$ cat config.mk
export PLATFORM = asap7
export DESIGN_NAME = edge_event_arbiter
export DESIGN_NICKNAME = d
export VERILOG_FILES = /design/src/rtl/edge_arb_pkg.sv /design/src/rtl/edge_capture.sv /design/src/rtl/edge_event_arbiter.sv
export SDC_FILE = /design/constraint.sdc
export NUM_CORES = 1
export LEC_CHECK = 0
export BUFFER_PORTS_ARGS = -buffer_cell BUFx2_ASAP7_75t_R
export CORE_MARGIN = 1
export CORE_UTILIZATION = 50
export CORNER = TC
export CTS_BUF_LIST = BUFx2_ASAP7_75t_R
export DETAILED_ROUTE_END_ITERATION = 8
export PLACE_DENSITY = 0.71
export SLEW_MARGIN = 20
export SYNTH_ARGS = -nofsm -noshare
export SYNTH_HDL_FRONTEND = slang
export SYNTH_SLANG_ARGS = --single-unit
$ cat constraint.sdc
# times in ps, capacitances in fF
create_clock -name clk -period 230 [get_ports clk]
set_input_delay 0 -clock clk [delete_from_list [all_inputs] [get_ports clk]]
set_output_delay 0 -clock clk [all_outputs]
set_load 2 [all_outputs]
$ cat src/rtl/edge_arb_pkg.sv
// edge_arb_pkg: shared FSM state type and default channel count for the edge event arbiter
package edge_arb_pkg;

    localparam int N_CH_DEF = 4;

    typedef enum logic {
        IDLE  = 1'b0,
        OFFER = 1'b1
    } arb_state_t;

endpackage

$ cat src/rtl/edge_capture.sv
// edge_capture: per-channel rising-edge detect with pending and sticky overflow tracking
module edge_capture (
    input  logic clk,
    input  logic resetn,
    input  logic din,
    input  logic en,
    input  logic clr,
    input  logic ovf_clr,
    output logic cap,
    output logic pending,
    output logic ovf
);

    logic prev_q, prev_d;
    logic pending_q, pending_d;
    logic ovf_q, ovf_d;

    // A captured edge re-arms pending even when this cycle's handshake clears it; a set overflow beats a clear
    always_comb begin
        cap       = din & ~prev_q & en;
        prev_d    = din;
        pending_d = (pending_q & ~clr) | cap;
        ovf_d     = (cap & pending_q & ~clr) | (ovf_q & ~ovf_clr);
    end

    // Capture state, cleared asynchronously
    always_ff @(posedge clk or negedge resetn) begin
        if (!resetn) begin
            prev_q    <= 1'b0;
            pending_q <= 1'b0;
            ovf_q     <= 1'b0;
        end else begin
            prev_q    <= prev_d;
            pending_q <= pending_d;
            ovf_q     <= ovf_d;
        end
    end

    assign pending = pending_q;
    assign ovf     = ovf_q;

endmodule

$ cat src/rtl/edge_event_arbiter.sv
// edge_event_arbiter: captures enabled rising edges and offers them one at a time in round-robin order
module edge_event_arbiter
    import edge_arb_pkg::*;
#(
    parameter  int N_CH = N_CH_DEF,
    localparam int CH_W = $clog2(N_CH)
) (
    input  logic            clk,
    input  logic            resetn,
    input  logic [N_CH-1:0] din,
    input  logic [N_CH-1:0] en,
    output logic            evt_valid,
    input  logic            evt_ready,
    output logic [CH_W-1:0] evt_ch,
    output logic [N_CH-1:0] ovf,
    input  logic            ovf_clr
);

    arb_state_t      state_q, state_d;
    logic [CH_W-1:0] sel_q, sel_d;
    logic [CH_W-1:0] rr_q, rr_d;
    logic [N_CH-1:0] pend, cap, clr, others;
    logic            hs;

    function automatic logic [CH_W-1:0] next_ch(input logic [CH_W-1:0] c);
        return (c == CH_W'(N_CH - 1)) ? '0 : c + 1'b1;
    endfunction

    function automatic logic [CH_W-1:0] rr_pick(input logic [N_CH-1:0] req, input logic [CH_W-1:0] start);
        logic [CH_W-1:0] w;
        logic            hit;
        int              idx;
        w   = '0;
        hit = 1'b0;
        for (int i = 0; i < N_CH; i++) begin
            idx = (int'(start) + i) % N_CH;
            if (!hit && req[idx]) begin
                w   = CH_W'(idx);
                hit = 1'b1;
            end
        end
        return w;
    endfunction

    for (genvar g = 0; g < N_CH; g++) begin : g_cap
        edge_capture u_cap (
            .clk     (clk),
            .resetn  (resetn),
            .din     (din[g]),
            .en      (en[g]),
            .clr     (clr[g]),
            .ovf_clr (ovf_clr),
            .cap     (cap[g]),
            .pending (pend[g]),
            .ovf     (ovf[g])
        );
    end

    // Offer FSM: pick from registered pending in IDLE, chain straight to the next winner on handshake
    always_comb begin
        hs      = (state_q == OFFER) && evt_ready;
        clr     = hs ? (N_CH'(1) << sel_q) : '0;
        others  = (pend | cap) & ~(N_CH'(1) << sel_q);
        rr_d    = hs ? next_ch(sel_q) : rr_q;
        state_d = state_q;
        sel_d   = sel_q;
        if (state_q == IDLE && |pend) begin
            sel_d   = rr_pick(pend, rr_q);
            state_d = OFFER;
        end else if (hs) begin
            sel_d   = |others ? rr_pick(others, next_ch(sel_q)) : sel_q;
            state_d = |others ? OFFER : IDLE;
        end
    end

    // Arbiter state; reset abandons any outstanding offer
    always_ff @(posedge clk or negedge resetn) begin
        if (!resetn) begin
            state_q <= IDLE;
            sel_q   <= '0;
            rr_q    <= '0;
        end else begin
            state_q <= state_d;
            sel_q   <= sel_d;
            rr_q    <= rr_d;
        end
    end

    assign evt_valid = (state_q == OFFER);
    assign evt_ch    = sel_q;

endmodule

$ cat asap7_excerpts/config.mk
# Some lines of asap7/config.mk
# The design's config.mk overrides what is set with ?=.
export DONT_USE_CELLS          = *x1p*_ASAP7* *xp*_ASAP7*
export DONT_USE_CELLS          += SDF* ICG*
export PLACE_DENSITY ?= 0.60
export MIN_ROUTING_LAYER       ?= M2
export MIN_CLK_ROUTING_LAYER   ?= M4
export MAX_ROUTING_LAYER       ?= M7
$ cat asap7_excerpts/tech.lef
# Some lines of asap7/lef/asap7_tech_1x_201209.lef
LAYER M1
  TYPE ROUTING ;
  DIRECTION VERTICAL ;
  PITCH 0.036 ;
  WIDTH 0.018 ;
END M1
LAYER M2
  TYPE ROUTING ;
  DIRECTION HORIZONTAL ;
  WIDTH 0.018 ;
  PITCH 0.045 0.036 ;
END M2
LAYER M3
  TYPE ROUTING ;
  DIRECTION VERTICAL ;
  PITCH 0.036 ;
  WIDTH 0.018 ;
END M3
LAYER M4
  TYPE ROUTING ;
  DIRECTION HORIZONTAL ;
  PITCH 0.048 ;
  WIDTH 0.024 ;
END M4
LAYER M5
  TYPE ROUTING ;
  DIRECTION VERTICAL ;
  PITCH 0.048 ;
  WIDTH 0.024 ;
END M5
LAYER M6
  TYPE ROUTING ;
  DIRECTION HORIZONTAL ;
  PITCH 0.064 ;
  WIDTH 0.032 ;
END M6
LAYER M7
  TYPE ROUTING ;
  DIRECTION VERTICAL ;
  PITCH 0.064 ;
  WIDTH 0.032 ;
  TYPE ROUTING ;
  DIRECTION VERTICAL ;
END M7
# Some lines of asap7/lef/asap7sc7p5t_28_R_1x_220121a.lef
SITE asap7sc7p5t
  CLASS CORE ;
  SIZE 0.054 BY 0.270 ;
END asap7sc7p5t
$ cat asap7_excerpts/setRC.tcl
# Some lines of asap7/setRC.tcl
# Resistance in kohm and capacitance in fF, per um of wire. Final timing uses extracted values instead.
set_layer_rc -layer M2 -resistance 4.62311E-02 -capacitance 1.84542E-01
set_layer_rc -layer M3 -resistance 3.63251E-02 -capacitance 1.53955E-01
set_layer_rc -layer M4 -resistance 2.03083E-02 -capacitance 1.89434E-01
set_layer_rc -layer M5 -resistance 1.93005E-02 -capacitance 1.71593E-01
set_layer_rc -layer M6 -resistance 1.18619E-02 -capacitance 1.76146E-01
set_layer_rc -layer M7 -resistance 1.25311E-02 -capacitance 1.47030E-01
set_wire_rc -signal -resistance 3.23151E-02 -capacitance 1.73323E-01
set_wire_rc -clock -resistance 5.13971E-02 -capacitance 1.44549E-01
$ cat asap7_excerpts/cells.lib
/* An excerpt, not the whole library; the values are those that the flow read. Cells: for some kinds
   of gate, the type with the most instances after synthesis of run 1. Some cells of the worst setup
   path after synthesis of run 1 are included. Delay tables are given for some arcs of that path,
   cut to the rows and columns near its slews and loads. Where several tables fit an arc's edges,
   the slowest sets its delay; tables that set no delay on this path are left out. Further tables
   are examples, with their first few index points only. Units and nominal conditions, the same in
   each file, are given once. Other cells, attributes and tables are omitted. */
/* asap7/lib/NLDM/asap7sc7p5t_INVBUF_RVT_TT_nldm_220122.lib.gz */
library (asap7sc7p5t_INVBUF_RVT_TT_nldm_211120) {
  delay_model : table_lookup;
  capacitive_load_unit (1,ff);
  leakage_power_unit : "1pW";
  time_unit : "1ps";
  voltage_unit : "1V";
  nom_temperature : 25;
  nom_voltage : 0.7;
  operating_conditions (PVT_0P7V_25C) {
    process : 1;
    temperature : 25;
    voltage : 0.7;
  }
  cell (INVx1_ASAP7_75t_R) {
    area : 0.04374;
    leakage_power () {
      value : 51.1588;
    }
    pin (Y) {
      direction : output;
      function : "!A";
      max_capacitance : 46.08;
    }
    pin (A) {
      direction : input;
      capacitance : 0.619928;
    }
  }
}
/* asap7/lib/NLDM/asap7sc7p5t_OA_RVT_TT_nldm_211120.lib.gz */
library (asap7sc7p5t_OA_RVT_TT_nldm_211120) {
  lu_table_template (delay_template_7x7_x1) {
    variable_1 : input_net_transition;
    variable_2 : total_output_net_capacitance;
  }
  cell (OA211x2_ASAP7_75t_R) {
    area : 0.11664;
    pin (Y) {
      direction : output;
      function : "(A1 * B * C) + (A2 * B * C)";
      max_capacitance : 92.16;
      timing () {
        related_pin : "B";
        timing_sense : positive_unate;
        timing_type : combinational;
        when : "(A1 * A2 * C)";
        cell_fall (delay_template_7x7_x1) {
          index_1 ("10, 20, 40");
          index_2 ("1.44, 2.88");
          values ( \
            "36.8354, 40.8781", \
            "40.1358, 44.159", \
            "47.7278, 51.6978" \
          );
        }
      }
    }
    pin (A1) {
      direction : input;
      capacitance : 0.488092;
    }
    pin (A2) {
      direction : input;
      capacitance : 0.516908;
    }
    pin (B) {
      direction : input;
      capacitance : 0.393812;
    }
    pin (C) {
      direction : input;
      capacitance : 0.404454;
    }
  }
  cell (OA21x2_ASAP7_75t_R) {
    area : 0.10206;
    leakage_power () {
      value : 177.822;
    }
    pin (Y) {
      direction : output;
      function : "(A1 * B) + (A2 * B)";
      max_capacitance : 92.16;
    }
    pin (A1) {
      direction : input;
      capacitance : 0.554684;
    }
    pin (A2) {
      direction : input;
      capacitance : 0.584891;
    }
    pin (B) {
      direction : input;
      capacitance : 0.572654;
    }
  }
}
/* asap7/lib/NLDM/asap7sc7p5t_SEQ_RVT_TT_nldm_220123.lib */
library (asap7sc7p5t_SEQ_RVT_TT_nldm_220123) {
  lu_table_template (delay_template_7x7) {
    variable_1 : input_net_transition;
    variable_2 : total_output_net_capacitance;
  }
  power_lut_template (passive_power_template_7x1) {
    variable_1 : input_transition_time;
  }
  cell (DFFASRHQNx1_ASAP7_75t_R) {
    area : 0.37908;
    leakage_power () {
      value : 288.555;
    }
    pin (QN) {
      direction : output;
      function : "IQN";
      max_capacitance : 46.08;
      timing () {
        related_pin : "CLK";
        timing_sense : non_unate;
        timing_type : rising_edge;
        cell_fall (delay_template_7x7) {
          index_1 ("5, 10");
          index_2 ("1.44, 2.88");
          values ( \
            "58.133, 67.2161", \
            "59.8579, 68.9454" \
          );
        }
      }
    }
    pin (CLK) {
      direction : input;
      capacitance : 0.462899;
      internal_power () {
        when : "(!D * !RESETN * !SETN * !QN)";
        rise_power (passive_power_template_7x1) {
          index_1 ("5, 10");
          values ( \
            "0.267014, 0.264108" \
          );
        }
      }
    }
    pin (D) {
      direction : input;
      capacitance : 0.561679;
    }
    pin (RESETN) {
      direction : input;
      capacitance : 0.73979;
    }
    pin (SETN) {
      direction : input;
      capacitance : 1.07945;
    }
    ff (IQN,IQNN) {
      clear : "!SETN";
      clocked_on : "CLK";
      next_state : "!D";
      preset : "!RESETN";
    }
  }
}
/* asap7/lib/NLDM/asap7sc7p5t_SIMPLE_RVT_TT_nldm_211120.lib.gz */
library (asap7sc7p5t_SIMPLE_RVT_TT_nldm_211120) {
  lu_table_template (delay_template_7x7_x1) {
    variable_1 : input_net_transition;
    variable_2 : total_output_net_capacitance;
  }
  cell (AND3x1_ASAP7_75t_R) {
    area : 0.08748;
    leakage_power () {
      value : 100.76;
    }
    pin (Y) {
      direction : output;
      function : "(A * B * C)";
      max_capacitance : 46.08;
    }
    pin (A) {
      direction : input;
      capacitance : 0.589755;
    }
    pin (B) {
      direction : input;
      capacitance : 0.553015;
    }
    pin (C) {
      direction : input;
      capacitance : 0.55229;
    }
  }
  cell (NAND2x1_ASAP7_75t_R) {
    area : 0.08748;
    leakage_power () {
      value : 91.2355;
    }
    pin (Y) {
      direction : output;
      function : "(!A) + (!B)";
      max_capacitance : 46.08;
      timing () {
        related_pin : "B";
        timing_sense : negative_unate;
        timing_type : combinational;
        cell_fall (delay_template_7x7_x1) {
          index_1 ("20, 40, 80");
          index_2 ("1.44, 2.88, 5.76");
          values ( \
            "13.1088, 17.7457, 25.9856", \
            "16.8992, 23.1671, 32.7547", \
            "21.3879, 30.0204, 43.0511" \
          );
        }
      }
    }
    pin (A) {
      direction : input;
      capacitance : 0.990183;
    }
    pin (B) {
      direction : input;
      capacitance : 0.990331;
    }
  }
  cell (OR5x1_ASAP7_75t_R) {
    area : 0.11664;
    pin (Y) {
      direction : output;
      function : "(A) + (B) + (C) + (D) + (E)";
      max_capacitance : 46.08;
      timing () {
        related_pin : "E";
        timing_sense : positive_unate;
        timing_type : combinational;
        cell_fall (delay_template_7x7_x1) {
          index_1 ("10, 20");
          index_2 ("0.72, 1.44");
          values ( \
            "46.5301, 51.051", \
            "48.4148, 52.9409" \
          );
        }
      }
    }
    pin (A) {
      direction : input;
      capacitance : 0.516661;
    }
    pin (B) {
      direction : input;
      capacitance : 0.469667;
    }
    pin (C) {
      direction : input;
      capacitance : 0.468006;
    }
    pin (D) {
      direction : input;
      capacitance : 0.468636;
    }
    pin (E) {
      direction : input;
      capacitance : 0.505944;
    }
  }
}
# Use of the excerpt's cells after synthesis of run 1
# synth_cell_usage
lib_cell	n	total_area_um2
DFFASRHQNx1	17	6.444
AND3x1	10	0.875
INVx1	10	0.437
NAND2x1	9	0.787
OA21x2	8	0.816
OA211x2	3	0.350
OR5x1	1	0.117
other types (22)	61	6.867
all cells	119	16.694

# Worst setup path after synthesis of run 1, arc by arc
# OpenSTA, ideal clock, no wires.
# synth_path_start
kind	register to register
launch_clock_arrival_ps	0.0
# synth_path_arcs
lib_cell	pins	edge_in_out	input_transition_ps	fanout	load_cap_fF	arc_delay_ps	t_out_ps
DFFASRHQNx1	CLK -> QN	rise -> fall	0.0	1	2.27	61.6	61.6
NAND3x2	C -> Y	fall -> rise	33.7	6	4.57	31.6	93.2
NAND2x1	B -> Y	rise -> fall	36.9	4	1.90	18.2	111.5
OA211x2	B -> Y	fall -> fall	21.6	1	0.51	38.1	149.6
OR5x1	E -> Y	fall -> fall	12.4	1	1.21	50.0	199.6
OAI22x1	A2 -> Y	fall -> rise	19.9	1	0.58	14.1	213.7
OA21x2	A2 -> Y	rise -> rise	19.0	1	0.56	22.5	236.2
# synth_capture
arrival_time_ps	236.2
required_ps	211.2
slack_ps	-25.0

==> results of run 1 <==
[final timing paths]
path / to / slack (ps) / cells past startpoint
worst max-delay path: evt_ch[0] / -26 / 7
worst min-delay path: g_cap[1].u_cap.pending / 2 / 4
worst max register to register: evt_ch[0] / -26 / 7
worst min register to register: g_cap[2].u_cap.ovf / 54 / 1
max in group asynchronous: g_cap[3].u_cap.prev_q / 203 / 4
min in group asynchronous: g_cap[0].u_cap.ovf / 2 / 4
[synthesized netlist by cell type]
cell type    instances  share of area
AND2x2               8          0.042
INVx1               10          0.026
AOI21x1              1         0.0070
OR5x1                1         0.0070
AND4x2               1         0.0070
BUFx2                5          0.022
AO221x1              3          0.026
NAND2x1              9          0.047
BUFx3                1         0.0052
TIEHIx1              1         0.0026
OAI21x1              1         0.0070
AO32x1               3          0.021
NAND3x2              2          0.035
BUFx6f               5          0.044
OA22x2               1         0.0087
DFFASRHQNx1         17           0.39
INVx2                2         0.0070
OA211x2              3          0.021
AND3x1              10          0.052
AND5x1               2          0.014
AOI211x1             1          0.010
OAI22x1              5          0.044
AND4x1               1         0.0061
OR2x2                1         0.0052
AO21x1               8          0.042
OR3x1                3          0.016
NAND3x1              2          0.019
OA21x2               8          0.049
NOR2x1               4          0.021
[what timing repair did]
item	4_1_cts	5_1_grt
endpoints found under the hold margin	30	1
setup buffers	4	0
pin swaps	7	2
hold buffers	24	1
gates resized for setup	1	3
setup endpoints to repair	3	3
[registers in the layout, summed over array words and instances (netlist names)]
register / count
g_cap.u_cap.pending: 4
evt_valid: 1
g_cap.u_cap.ovf: 4
rr_q: 2
evt_ch: 2
g_cap.u_cap.prev_q: 4
[cell type report]
class / count / area (µm²) / area share
Multi-Input combinational cell: 78 / 8.49 / 0.359
Sequential cell: 17 / 6.44 / 0.273
Timing Repair Buffer: 71 / 5.85 / 0.248
Tap cell: 42 / 1.22 / 0.0519
Tie cell: 17 / 0.744 / 0.0315
Inverter: 12 / 0.583 / 0.0247
Clock buffer: 3 / 0.219 / 0.00926
Clock inverter: 1 / 0.0583 / 0.00247
[metrics by stage]
stage	util	setup TNS, ps	hold WS [ps]	cell area, µm²
after floorplan	-	-31.6	-21.2	17.4
after global placement	0.648	-64.4	7.83	21.0
after detailed placement	0.648	-68.8	8.05	21.0
after CTS	0.723	-70.6	0.158	23.5
after global routing	0.727	-80.5	3.28	23.6
final	0.727	-65.8	1.64	23.6
[metal layers]
metal	vias up	global-route usage	routed length [µm]
M1	560	-	-
M2	779	0.156	115
M3	103	0.167	185
M4	18	0.0175	31
M5	0	0.0174	9
M6	0	0	0
M7	-	0	0
[layout by cell type (no fill, tap or decap), types with 3 or more instances in the layout]
master,netlist,final
INVx2,2,5
OR3x1,3,3
OAI22x1,5,5
BUFx3,1,23
DFFASRHQNx1,17,17
AND2x2,8,8
AO221x1,3,3
BUFx2,5,46
AO21x1,8,8
NOR2x1,4,4
AND3x1,10,10
OA211x2,3,3
NAND2x1,9,9
TIEHIx1,1,17
BUFx6f,5,4
OA21x2,8,8
INVx1,10,8
[critical path: cells and delay by family (launching register included)]
family	cells	cell delay, ps
AO/OA/AOI/OAI	4	101
buffers and inverters	2	37
flip-flops	1	73
AND/OR/NAND/NOR	1	28
[logic make-up after synthesis]
kind of cell,after synthesis,share of synthesized area
AO/OA/AOI/OAI,34,0.236
buffers and inverters,23,0.104
other,1,0.00262
AND/OR/NAND/NOR,44,0.272
flip-flops,17,0.386
[where the power goes]
part / switching (W) / internal, W / total [W]
sequential: 0.0000347 / 0.000119 / 0.000154
combinational: 0.000182 / 0.000232 / 0.000414
clock: 0.0000282 / 0.0000147 / 0.0000428
total: 0.000245 / 0.000366 / 0.000611
==> metrics.json, run 1 <==
{
  "outcome": {
    "status": "complete, but fails checks",
    "failing_checks": "negative setup slack"
  },
  "clocking": {
    "clock_sinks": 17,
    "worst_skew_pair.late_latency_ps": 45,
    "max-clock-path-buffers": 2,
    "clock_tree.root_cell": "BUFx2",
    "clock_slew_seen_by_the_registers_of_the_worst_setup_and_hold_paths_ps": 31,
    "tritoncts_clock_tree": "done",
    "clock_tree.htree_level_count": 1,
    "tritoncts.num_buffers": 3
  },
  "layout": {
    "final_cells": 241,
    "antenna-diode-count": 0,
    "fillers": 153,
    "synthesis_to_layout_area_growth_pct": 41.4,
    "drive_gt1_frac": 0.523,
    "fin_nets": 212
  },
  "flow_run": {
    "drv_cap": 0
  },
  "timing": {
    "layout_min_cycle_time_ps": 256,
    "final_hold_viol_count": 0,
    "slew_headroom": 0.758,
    "worst_clock_skew_ps": 3.50,
    "fmax_ghz": 3.91,
    "finalMaxSlewViolations": 0,
    "tcrit_tclk_final": 1.11,
    "max_slew.worst_pin.slew_ps": 77.4,
    "final_critical_path_setup_slack_ps": -25.6,
    "timing.final.setup_violations": 3,
    "grt_setup_unrepaired": "true"
  },
  "placement": {
    "gp_congestion": 0.493,
    "placedCellCount": 208,
    "pre_cts_ws_ps": -23.7,
    "dp_hpwl_um": 252,
    "portBuffers": 18
  },
  "synth": {
    "yosysWarnings": 1,
    "syn_inst": 119,
    "postSynthAreaPerCell_um2": 0.140,
    "synth_sequential_area_ratio": 0.386,
    "yosys_register_bits": 17,
    "ys_types": 29,
    "netlist_area_um2": 16.7
  },
  "die": {
    "dieWidth_um": 7.78,
    "floorplan.io_pins": 19,
    "die_area_um2": 60.5,
    "coreArea_um2": 32.5,
    "die_h_um": 7.78,
    "initial_utilization": 0.514,
    "placementRows": 21
  },
  "global_route": {
    "grt_start_max_net_pins": 18,
    "number_of_global_route_vias_before_repair": 1385,
    "grtUsageTotal": 0.0740,
    "grt_pass1_wl_um": 577,
    "globalRoute.totalOverflow": 0
  },
  "route": {
    "drc": 0,
    "drt.antenna.violating_nets": 0,
    "initialDrtViolationCount": 39,
    "drt_pre_antenna_iters": 3,
    "post_drt_wl_per_cell_um": 1.42,
    "avgViaCountPerCell": 6.06,
    "num_vias": 1460,
    "drt-total-wl_um": 342
  },
  "critical_path": {
    "critPathLaunch": "g_cap[2].u_cap.pending",
    "worstPathRequired_ps": 259,
    "timing.critical_path.slowest_cell_delay_ps": 73,
    "largest_fanout_on_the_critical_path": 5,
    "slowest_stage": "DFFASRHQNx1",
    "critical_path.endpoint_type": "register",
    "cp_data_arrival_time_ps": 285,
    "critPathLaunchType": "register",
    "worst-setup-path-type": "register to register",
    "cp_cell_sequence": "BUFx6f, INVx2, OR3x1, OA211x2, AO21x1, OAI22x1, OA21x2",
    "worst_r2r_startpoint": "g_cap[2].u_cap.pending"
  },
  "min_path": {
    "hold_wc_path_type": "input pin to register",
    "min_from": "en[1]"
  },
  "power_and_ir_drop": {
    "vdd.ir_drop.worst_uv": 16400,
    "static_leak_nw": 17.1,
    "power_density_nw_per_um2": 25900,
    "finalPower_w": 0.000611
  }
}
Power figures use the tool's default switching activity.
==> run 2: changes to the inputs <==
--- a/config.mk
+++ b/config.mk
@@ -6,6 +6,7 @@
 export NUM_CORES = 1
 export LEC_CHECK = 0
 export BUFFER_PORTS_ARGS = -buffer_cell BUFx2_ASAP7_75t_R
+export CORE_ASPECT_RATIO = 1.4
 export CORE_MARGIN = 1
 export CORE_UTILIZATION = 50
 export CORNER = TC
==> metrics.json, run 2 (same netlist as run 1, synthesis figures left out) <==
{
  "critical_path": {
    "r2r_cells": 6,
    "critical_path.endpoint_type": "register",
    "largest_fanout_on_the_critical_path": 5,
    "cp_data_arrival_time_ps": 290,
    "critPathLaunchType": "register",
    "worstPathRequired_ps": 260,
    "worst-setup-path-type": "register to register"
  },
  "clocking": {
    "clock_tree.root_cell": "BUFx2",
    "clock_slew_seen_by_the_registers_of_the_worst_setup_and_hold_paths_ps": 32,
    "tritoncts_clock_tree": "done",
    "clock_tree.htree_level_count": 1,
    "tritoncts.num_buffers": 3,
    "clock_sinks": 17,
    "max-clock-path-buffers": 2,
    "worst_skew_pair.late_latency_ps": 46
  },
  "layout": {
    "final_area_um2": 24.0,
    "final_common_cell": "BUFx2",
    "antenna-diode-count": 0,
    "fin_nets": 215,
    "final_cells": 252,
    "drive_gt1_frac": 0.520,
    "mostFrequentLayoutCells": "44 x BUFx2, 30 x BUFx3, 17 x DFFASRHQNx1, 17 x TIEHIx1",
    "synthesis_to_layout_area_growth_pct": 43.8
  },
  "die": {
    "die_area_um2": 60.8,
    "floorplan.io_pins": 19,
    "initial_utilization": 0.515,
    "placementRows": 25,
    "dieWidth_um": 6.88,
    "die_h_um": 8.84,
    "coreArea_um2": 32.4
  },
  "timing": {
    "final_hold_viol_count": 0,
    "worst_clock_skew_ps": 4.04,
    "setup-tns-final_ps": -80.6,
    "fmax_ghz": 3.85,
    "holdWs_ps": 1.78,
    "slew_headroom": 0.769,
    "tcrit_tclk_final": 1.13,
    "max_slew.worst_pin.slew_ps": 74.0,
    "timing.final.setup_violations": 3,
    "grt_setup_unrepaired": "true",
    "final_critical_path_setup_slack_ps": -30.0,
    "finalMaxSlewViolations": 0,
    "layout_min_cycle_time_ps": 260
  },
  "route": {
    "post_drt_wl_per_cell_um": 1.41,
    "num_vias": 1413,
    "drt_pre_antenna_iters": 4,
    "drt-total-wl_um": 355,
    "initialDrtViolationCount": 21,
    "drc": 0,
    "avgViaCountPerCell": 5.61,
    "drt.antenna.violating_nets": 0
  },
  "power_and_ir_drop": {
    "power_density_nw_per_um2": 25600,
    "static_leak_nw": 17.5,
    "vdd.ir_drop.worst_uv": 8480
  },
  "global_route": {
    "globalRoute.totalOverflow": 0,
    "grt_pass1_wl_um": 604,
    "number_of_global_route_vias_before_repair": 1384,
    "grt_start_max_net_pins": 18,
    "grtUsageTotal": 0.0764
  },
  "placement": {
    "pre_cts_ws_ps": -22.7,
    "dp_hpwl_um": 276,
    "placedCellCount": 221,
    "gp_congestion": 0.502,
    "portBuffers": 18,
    "placed_area_um2": 21.7
  },
  "outcome": {
    "status": "complete, but fails checks",
    "failing_checks": "negative setup slack"
  },
  "min_path": {
    "hold_wc_path_type": "input pin to async pin"
  },
  "flow_run": {
    "drv_cap": 0
  }
}
[run 2: repair_timing]
action | in CTS | in global routing
pin swaps | 2 | 3
resized for setup | 0 | 1
hold buffers | 23 | 0
hold endpoints to repair | 30 | 0
setup endpoints to repair | 3 | 3
setup buffers | 2 | 2
[run 2: final timing paths]
path | from | to | slack (ps)
worst max-delay path | g_cap[2].u_cap.pending | evt_ch[0] | -30
worst min-delay path | resetn | g_cap[2].u_cap.pending | 2
worst max register to register | g_cap[2].u_cap.pending | evt_ch[0] | -30
worst min register to register | g_cap[1].u_cap.ovf | g_cap[1].u_cap.ovf | 55
max in group asynchronous | resetn | g_cap[2].u_cap.prev_q | 204
min in group clk | en[0] | g_cap[0].u_cap.pending | 2
[run 2: area by class of cell]
| cell class | instances | area [µm²] |
|---|---|---|
| Clock buffer | 3 | 0.219 |
| Clock inverter | 1 | 0.0583 |
| Fill cell | 162 | 8.43 |
| Inverter | 12 | 0.554 |
| Multi-Input combinational cell | 78 | 8.49 |
| Sequential cell | 17 | 6.44 |
| Tap cell | 50 | 1.46 |
| Tie cell | 17 | 0.744 |
| Timing Repair Buffer | 74 | 6.05 |
[run 2: power by group]
part           internal, W  total (W)  leakage, nW  switching [W]
combinational     0.000235   0.000419         14.3       0.000185
clock            0.0000146  0.0000439        0.256      0.0000293
sequential        0.000119   0.000150         3.01      0.0000310
total             0.000369   0.000614         17.5       0.000245
[run 2: critical path, stage by stage (launching register included)]
cell and delay (ps):
DFFASRHQNx1 81, INVx1 30, OR3x1 34, OA211x2 36, AO21x1 26, OAI22x1 14
OA21x2 23
[run 2: routing by layer]
| metal | share of wire | wire [µm] | track usage | vias to the layer above |
|---|---|---|---|---|
| M7 | 0 | 0 | 0 | - |
| M6 | 0 | 0 | 0 | 0 |
| M5 | 0.048 | 17 | 0.0290 | 0 |
| M4 | 0.076 | 27 | 0.0188 | 20 |
| M3 | 0.57 | 201 | 0.176 | 82 |
| M2 | 0.30 | 108 | 0.143 | 746 |
| M1 | - | - | - | 565 |
[run 2: through the flow]
step / utilization / power [W]
global route: 0.740 / 0.000634
floorplan: - / 0.000447
finish: 0.740 / 0.000614
CTS: 0.734 / 0.000607
global placement: 0.669 / 0.000546
detailed placement: 0.669 / 0.000550
==> run 3: changes to the inputs <==
--- a/config.mk
+++ b/config.mk
@@ -12,7 +12,7 @@
 export CORNER = TC
 export CTS_BUF_LIST = BUFx2_ASAP7_75t_R
 export DETAILED_ROUTE_END_ITERATION = 8
-export PLACE_DENSITY = 0.71
+export PLACE_DENSITY = 0.69
 export SLEW_MARGIN = 20
 export SYNTH_ARGS = -nofsm -noshare
 export SYNTH_HDL_FRONTEND = slang
==> constraint.sdc (replaced) <==
# times in ps, capacitances in fF
create_clock -name clk -period 265 [get_ports clk]
set_input_delay 0 -clock clk [delete_from_list [all_inputs] [get_ports clk]]
set_output_delay 0 -clock clk [all_outputs]
set_load 2 [all_outputs]
==> metrics.json, run 3 (same netlist as run 1, synthesis figures left out) <==
{
  "outcome": {
    "status": "finished clean"
  },
  "critical_path": {
    "worstPathBufferInverterCount": 1,
    "critPathLaunchType": "register",
    "worstPathRequired_ps": 298,
    "worst-setup-path-type": "register to register",
    "timing.critical_path.slowest_cell_delay_ps": 78,
    "critical_path.endpoint_type": "register",
    "slowest_stage": "DFFASRHQNx1",
    "largest_fanout_on_the_critical_path": 5,
    "cp_cell_sequence": "BUFx3, NAND2x1, OA211x2, OR5x1, OAI22x1, OA21x2",
    "cp_top_family": "flip-flops",
    "cp_data_arrival_time_ps": 292
  },
  "placement": {
    "dp_hpwl_um": 273,
    "placedCellCount": 206,
    "gp_congestion": 0.508,
    "pre_cts_ws_ps": 7.47,
    "portBuffers": 18
  },
  "global_route": {
    "grt_pass1_wl_um": 559,
    "global_route.peak_usage_layer": "M3",
    "grt_util_m3": 0.183,
    "grtUsageTotal": 0.0713,
    "number_of_global_route_vias_before_repair": 1326,
    "gr-usage-m4": 0.0181,
    "grt_start_max_net_pins": 18,
    "grt_util_m2": 0.115,
    "globalRoute.totalOverflow": 0
  },
  "die": {
    "placementRows": 25,
    "die_h_um": 8.84,
    "coreArea_um2": 32.4,
    "floorplan.io_pins": 19,
    "dieWidth_um": 6.88,
    "die_area_um2": 60.8,
    "initial_utilization": 0.515
  },
  "layout": {
    "synthesis_to_layout_area_growth_pct": 34.8,
    "drive_gt1_frac": 0.476,
    "final_cells": 235,
    "fillers": 187,
    "fin_nets": 198,
    "mostFrequentLayoutCells": "46 x BUFx2, 17 x DFFASRHQNx1, 17 x TIEHIx1, 11 x BUFx3",
    "final_common_cell": "BUFx2",
    "antenna-diode-count": 0
  },
  "route": {
    "post_drt_wl_per_cell_um": 1.45,
    "avgViaCountPerCell": 5.69,
    "drt_pre_antenna_iters": 3,
    "drt-total-wl_um": 341,
    "drc": 0,
    "wl_m4_um": 20,
    "route.layer.m2.wl_um": 106,
    "drt.antenna.violating_nets": 0,
    "initialDrtViolationCount": 29,
    "num_vias": 1336,
    "wl_m3_um": 202
  },
  "clocking": {
    "clock_tree.htree_level_count": 1,
    "worst_skew_pair.late_latency_ps": 45,
    "tritoncts.num_buffers": 3,
    "clock_tree.root_cell": "BUFx2",
    "clock_slew_seen_by_the_registers_of_the_worst_setup_and_hold_paths_ps": 32,
    "max-clock-path-buffers": 2,
    "clock_sinks": 17,
    "tritoncts_clock_tree": "done",
    "cts_post_setup_buffers_inserted": 0
  },
  "timing": {
    "tcrit_tclk_final": 0.976,
    "finalMaxSlewViolations": 0,
    "final_critical_path_setup_slack_ps": 6.44,
    "max_slew.worst_pin.slew_ps": 75.8,
    "slew_headroom": 0.763,
    "worst_clock_skew_ps": 4.18,
    "final_hold_viol_count": 0,
    "grt_setup_unrepaired": "false",
    "holdWs_ps": 1.76,
    "timing.final.setup_violations": 0,
    "layout_min_cycle_time_ps": 259,
    "fmax_ghz": 3.87,
    "setup-tns-final_ps": 0
  },
  "flow_run": {
    "drv_cap": 0
  },
  "power_and_ir_drop": {
    "vdd.ir_drop.worst_uv": 7090,
    "static_leak_nw": 15.3,
    "finalPower_w": 0.000486,
    "power_density_nw_per_um2": 21600
  },
  "min_path": {
    "hold_wc_path_type": "input pin to register"
  }
}
## run 3: worst register-to-register path: stages (launching register included)
cell	delay, ps
DFFASRHQNx1	78
BUFx3	31
NAND2x1	12
OA211x2	37
OR5x1	51
OAI22x1	16
OA21x2	24
## run 3: per-layer routing
| metal | up-vias | share of wire |
|---|---|---|
| M7 | - | 0 |
| M6 | 0 | 0 |
| M4 | 17 | 0.059 |
| M2 | 717 | 0.31 |
| M3 | 71 | 0.59 |
| M5 | 0 | 0.032 |
| M1 | 531 | - |
## run 3: through the flow
step	instance area [µm²]	util
finish	22.5	0.693
global route	22.5	0.693
CTS	22.5	0.693
detailed placement	20.4	0.628
global placement	20.4	0.628
floorplan	17.4	-
## run 3: what timing repair did
action	CTS	global route
hold endpoints to repair	30	0
hold buffers	25	0
gates resized for setup	0	1
endpoints found under the setup margin	0	2
## run 3: area by class of cell
| cell class | count | area (µm²) | area share |
|---|---|---|---|
| Tie cell | 17 | 0.744 | 0.0331 |
| Multi-Input combinational cell | 78 | 8.49 | 0.377 |
| Inverter | 12 | 0.554 | 0.0246 |
| Sequential cell | 17 | 6.44 | 0.286 |
| Clock buffer | 3 | 0.219 | 0.00972 |
| Timing Repair Buffer | 57 | 4.53 | 0.202 |
| Clock inverter | 1 | 0.0583 | 0.00259 |
| Tap cell | 50 | 1.46 | 0.0648 |
## run 3: power breakdown
part | switching, W | total [W] | internal, W | leakage, nW
combinational | 0.000152 | 0.000317 | 0.000165 | 12.1
sequential | 0.0000279 | 0.000132 | 0.000104 | 3.01
clock | 0.0000247 | 0.0000374 | 0.0000127 | 0.256
## run 3: final timing paths
kind                            cells after the start  slack, ps                endpoint                    from
worst max register to register                      6          6               evt_ch[0]  g_cap[2].u_cap.pending
worst min-delay path                                4          2  g_cap[1].u_cap.pending                   en[1]
max in group asynchronous                           4        236   g_cap[0].u_cap.prev_q                  resetn
min in group asynchronous                           4          4                 rr_q[0]                  resetn
worst max-delay path                                6          6               evt_ch[0]  g_cap[2].u_cap.pending
worst min register to register                      1         55      g_cap[2].u_cap.ovf      g_cap[2].u_cap.ovf
